==> config.mk <==
export PLATFORM = ihp-sg13g2
export DESIGN_NAME = press_pulse_conditioner
export DESIGN_NICKNAME = d
export VERILOG_FILES = /design/src/rtl/press_pulse_conditioner.sv
export SDC_FILE = /design/constraint.sdc
export NUM_CORES = 1
export LEC_CHECK = 0
export BUFFER_PORTS_ARGS = -buffer_cell sg13g2_buf_1
export CORE_MARGIN = 20
export CORE_UTILIZATION = 60
export CTS_CLUSTER_SIZE = 5
export DETAILED_ROUTE_END_ITERATION = 8
export HOLD_SLACK_MARGIN = 0.02
export PLACE_DENSITY = 0.94
export SLEW_MARGIN = 30
export SYNTH_ARGS = -nofsm -noshare
export SYNTH_HDL_FRONTEND = slang
export SYNTH_SLANG_ARGS = --single-unit
export TNS_END_PERCENT = 20
==> constraint.sdc <==
create_clock -name clk -period 2.7 [get_ports clk]
set_clock_uncertainty 0.05 [all_clocks]
set_input_delay 0.405 -clock clk [delete_from_list [all_inputs] [get_ports clk]]
set_output_delay 0.405 -clock clk [all_outputs]
set_load 0.02 [all_outputs]
==> src/rtl/press_pulse_conditioner.sv <==
// press_pulse_conditioner: synchronizes and debounces a raw button into a one-cycle press pulse
module press_pulse_conditioner #(
  parameter int SYNC_STAGES     = 2,
  parameter int DEBOUNCE_CYCLES = 50000,
  parameter int CNT_WIDTH       = 16
) (
  input  logic       clk,
  input  logic       rst,
  input  logic       btn_raw,
  output logic       P1,
  output logic       level,
  output logic [7:0] press_count
);
  typedef enum logic [1:0] {IDLE, ARMING, HIGH, DISARMING} state_t;
  localparam logic [CNT_WIDTH-1:0] CNT_LAST = CNT_WIDTH'(DEBOUNCE_CYCLES - 1);
  logic [SYNC_STAGES-1:0] sync_q;
  state_t                 state_q, state_d;
  logic [CNT_WIDTH-1:0]   cnt_q, cnt_d;
  logic                   p1_q, level_q;
  logic [7:0]             count_q;
  logic                   sync, cnt_last, fire;
  assign sync     = sync_q[SYNC_STAGES-1];
  assign cnt_last = cnt_q == CNT_LAST;
  assign fire     = state_q == ARMING && sync && cnt_last;
  // Any sample opposite to the pending level aborts the transition and clears the count.
  always_comb begin
    state_d = state_q;
    cnt_d   = cnt_q;
    unique case (state_q)
      IDLE: begin
        if (sync) begin
          state_d = ARMING;
          cnt_d   = '0;
        end
      end
      ARMING: begin
        if (!sync) begin
          state_d = IDLE;
          cnt_d   = '0;
        end else if (cnt_last) begin
          state_d = HIGH;
          cnt_d   = '0;
        end else begin
          cnt_d = cnt_q + CNT_WIDTH'(1);
        end
      end
      HIGH: begin
        if (!sync) begin
          state_d = DISARMING;
          cnt_d   = '0;
        end
      end
      DISARMING: begin
        if (sync) begin
          state_d = HIGH;
          cnt_d   = '0;
        end else if (cnt_last) begin
          state_d = IDLE;
          cnt_d   = '0;
        end else begin
          cnt_d = cnt_q + CNT_WIDTH'(1);
        end
      end
    endcase
  end
  always_ff @(posedge clk) begin
    if (rst) begin
      sync_q  <= '0;
      state_q <= IDLE;
      cnt_q   <= '0;
      p1_q    <= 1'b0;
      level_q <= 1'b0;
      count_q <= '0;
    end else begin
      sync_q  <= {sync_q[SYNC_STAGES-2:0], btn_raw};
      state_q <= state_d;
      cnt_q   <= cnt_d;
      p1_q    <= fire;
      level_q <= state_d == HIGH || state_d == DISARMING;
      count_q <= count_q + {7'd0, fire};
    end
  end
  assign P1          = p1_q;
  assign level       = level_q;
  assign press_count = count_q;
endmodule

==> results by group <==
Routing
  • DRC viols: 0
  • Vias per inst: 5.95
  • Initial drt markers: 111
  • Drt wl/cell: 20.2 microns
  • Routed WL: 4800 microns
  • Via count: 1416
  • First-pass DRT Iterations: 4
  • Post-DRT Antenna Nets: 0

Clock tree
  • Clock latency on the worst-skew pair: 0.24 ns
  • Number of setup buffers added after CTS: 0
  • Clk slew on worst S/H paths: 0.06 ns
  • CTS buffer count: 9
  • CTS H-tree depth: 3
  • CTS Root Cell: buf_2
  • CTS tree: done
  • CTS Hold Bufs: 0
  • Sink Count: 29
  • Max clock buf depth: 2
  • Post-CTS Resized: 0

Floorplanning
  • # rows: 17
  • N_taps: 0
  • Io pins: 13
  • Die Height: 110 microns
  • Initial Utilization: 65.4%
  • Die X: 110 microns
  • Core area: 4440 sq um
  • Die outline area: 12000 sq um

Synthesis
  • Yosys warning count: 1
  • Seq/Total Area, Yosys: 48.9%
  • Seq cells post-synth: 29
  • Syn Area/Cell: 15.5 sq um
  • Synth cell types: 31
  • Post-Syn Area: 2900 sq um
  • Cells after Synth: 187

Hold path
  • Min-Delay Startpoint: sync_q[0]
  • Hold WC Path Type: flip-flop to flip-flop

Setup path
  • FF-to-FF setup slack: 0.97 ns
  • Worst Path Required: 2.75 ns
  • Max stage delay cell, worst path: nand4_1
  • Worst setup path category: flip-flop to flip-flop
  • Buf/Inv on CP: 1
  • Critical Path Start Type: flip-flop
  • Worst-path cell chain: nand4_1 -> buf_1 -> nor4_1 -> nand4_1 -> o21ai_1 -> a21oi_1
  • Critical R2R Launch: cnt_q[2]
  • Maximum fanout along the worst path: 8
  • Delay-heaviest family, CP: simple AND/OR/NAND/NOR gates
  • Critical Path Max Stage Delay: 0.43 ns
  • Setup crit start: cnt_q[2]
  • Most used cell along the critical path: nand4_1
  • Crit. End Element: flip-flop
  • Arr. time, crit path: 1.78 ns

Layout
  • # nets final: 240
  • Fin cells: 238
  • # diodes: 0
  • Finished Cell Area: 3270 sq um
  • Area grow syn2layout: 12.5%
  • Final core utilization: 73.6%
  • Filler instances: 221
  • Share of layout cells above drive strength 1: 5.46%

STA
  • Hold Slack: 0.218 ns
  • Final Hold Vio Count: 0
  • Min cycle time layout: 1.73 ns
  • Final max-slew violation count: 0
  • Worst-margin pin slew: 0.390 ns
  • Worst rel slew slack: 84.4%
  • Max-fanout violation count: 0
  • Setup TNS Final: 0 ns
  • FMAX: 578 MHz
  • Final setup margin: 0.970 ns
  • RSZ-0062 raised after global routing: no
  • Final period util: 64.1%
  • # setup viols final: 0

Place
  • PortBufs: 12
  • Placed Cells incl. Taps: 226
  • DP Worst Slack: 1.04 ns
  • GP Congestion: 0.475
  • Placed inst area: 3170 sq um
  • DP HPWL: 3670 microns

Pwr
  • P per Cell Area: 236 nW/um^2
  • Design Power: 770 uW
  • P_leak: 82.3 nW
  • Peak supply drop: 1.78 mV

Global route
  • Overall Global Routing Usage: 6.05%
  • Vias in the first global route: 1367
  • Pin count of the biggest net entering global routing: 9
  • Initial antenna violation count: 0
  • First-pass GRT wire length: 8100 microns
  • Gr ovfl total: 0

Run status
  • Status: completed

Job
  • Max-cap viol count: 0
==> per-layer routing <==
| metal | global-route usage (%) | wire, microns | up-vias |
|---|---|---|---|
| Metal1 | - | - | 747 |
| Metal3 | 7.48 | 1740 | 36 |
| Metal5 | 0 | 12 | - |
| Metal4 | 0 | 196 | 2 |
| Metal2 | 18.2 | 2850 | 631 |
==> cell usage after synthesis <==
| library cell | number | area [sq um] |
|---|---|---|
| a221oi_1 | 1 | 14.5 |
| a21o_1 | 2 | 25.4 |
| nor2b_1 | 5 | 45.4 |
| buf_1 | 4 | 29.0 |
| xor2_1 | 2 | 29.0 |
| nand3_1 | 6 | 54.4 |
| buf_2 | 2 | 18.1 |
| inv_1 | 13 | 70.8 |
| and2_1 | 3 | 27.2 |
| nor4_2 | 2 | 43.5 |
| nor3_1 | 8 | 72.6 |
| a21oi_2 | 1 | 14.5 |
| buf_4 | 2 | 29.0 |
| or3_1 | 2 | 25.4 |
| nand2_2 | 1 | 10.9 |
| nor4_1 | 2 | 21.8 |
| nand4_1 | 11 | 120 |
| o21ai_1 | 18 | 163 |
| or4_1 | 2 | 29.0 |
| dfrbpq_1 | 29 | 1420 |
| nor2_1 | 17 | 123 |
| a22oi_1 | 3 | 32.5 |
| nand3b_1 | 4 | 50.8 |
| and4_1 | 2 | 29.0 |
| nand2_1 | 12 | 87.1 |
| nand2b_1 | 10 | 90.7 |
| xnor2_1 | 2 | 29.0 |
| or2_1 | 1 | 9.07 |
| mux2_1 | 1 | 18.1 |
| tiehi | 1 | 7.26 |
| a21oi_1 | 18 | 163 |
==> cells in the final DEF (no fill, tap or decap) <==
cell	instances
dfrbpq_1	29
nand2_1	12
nand2_2	1
or3_1	2
xor2_1	2
buf_1	19
nand3b_1	4
a22oi_1	3
or4_1	2
xnor2_1	2
nor2b_1	5
and2_1	3
nor2_1	17
nor4_2	2
a221oi_1	1
nor3_1	8
a21oi_1	18
a21oi_2	1
nand4_1	11
tiehi	29
and4_1	2
inv_1	16
nor4_1	2
o21ai_1	18
nand3_1	6
mux2_1	1
buf_2	9
nand2b_1	10
a21o_1	2
or2_1	1
==> kinds of logic after synthesis <==
logic type,Yosys count,share of synthesized area (%)
and+or+nand+nor,88,28.9
AOI/OAI and AO/OA,43,14.2
DFF,29,48.9
buffers and inverters,21,5.06
xor gates and xnor gates,4,2.00
muxes,1,0.625
other,1,0.250
==> sequential cells by signal, summed over array words and instances (netlist names) <==
signal,cells
cnt_q,16
press_count,8
P1,1
state_q,2
sync_q,2
==> final cells by class <==
| type | count | area [sq um] | area share (%) |
|---|---|---|---|
| clock inverter | 3 | 16.3 | 0.500 |
| multi-input combinational | 136 | 1330 | 40.7 |
| inverter | 13 | 70.8 | 2.17 |
| timing repair buffer | 19 | 138 | 4.22 |
| clock buffer | 9 | 81.6 | 2.50 |
| tie | 29 | 210 | 6.44 |
| sequential | 29 | 1420 | 43.5 |
==> report_power, final <==
group          switching [mW]  internal (mW)  total, mW
combinational          0.0156        0.00510     0.0207
clock                  0.0975         0.0684      0.166
sequential            0.00131          0.582      0.583
total                   0.114          0.656      0.770
==> path summary, 6_finish.rpt <==
path	end	depth (start not counted)
worst max register to register	press_count[3]	6
worst max-delay path	press_count[3]	6
worst min-delay path	sync_q[1]	1
worst min register to register	sync_q[1]	1
Power figures use the tool's default switching activity.
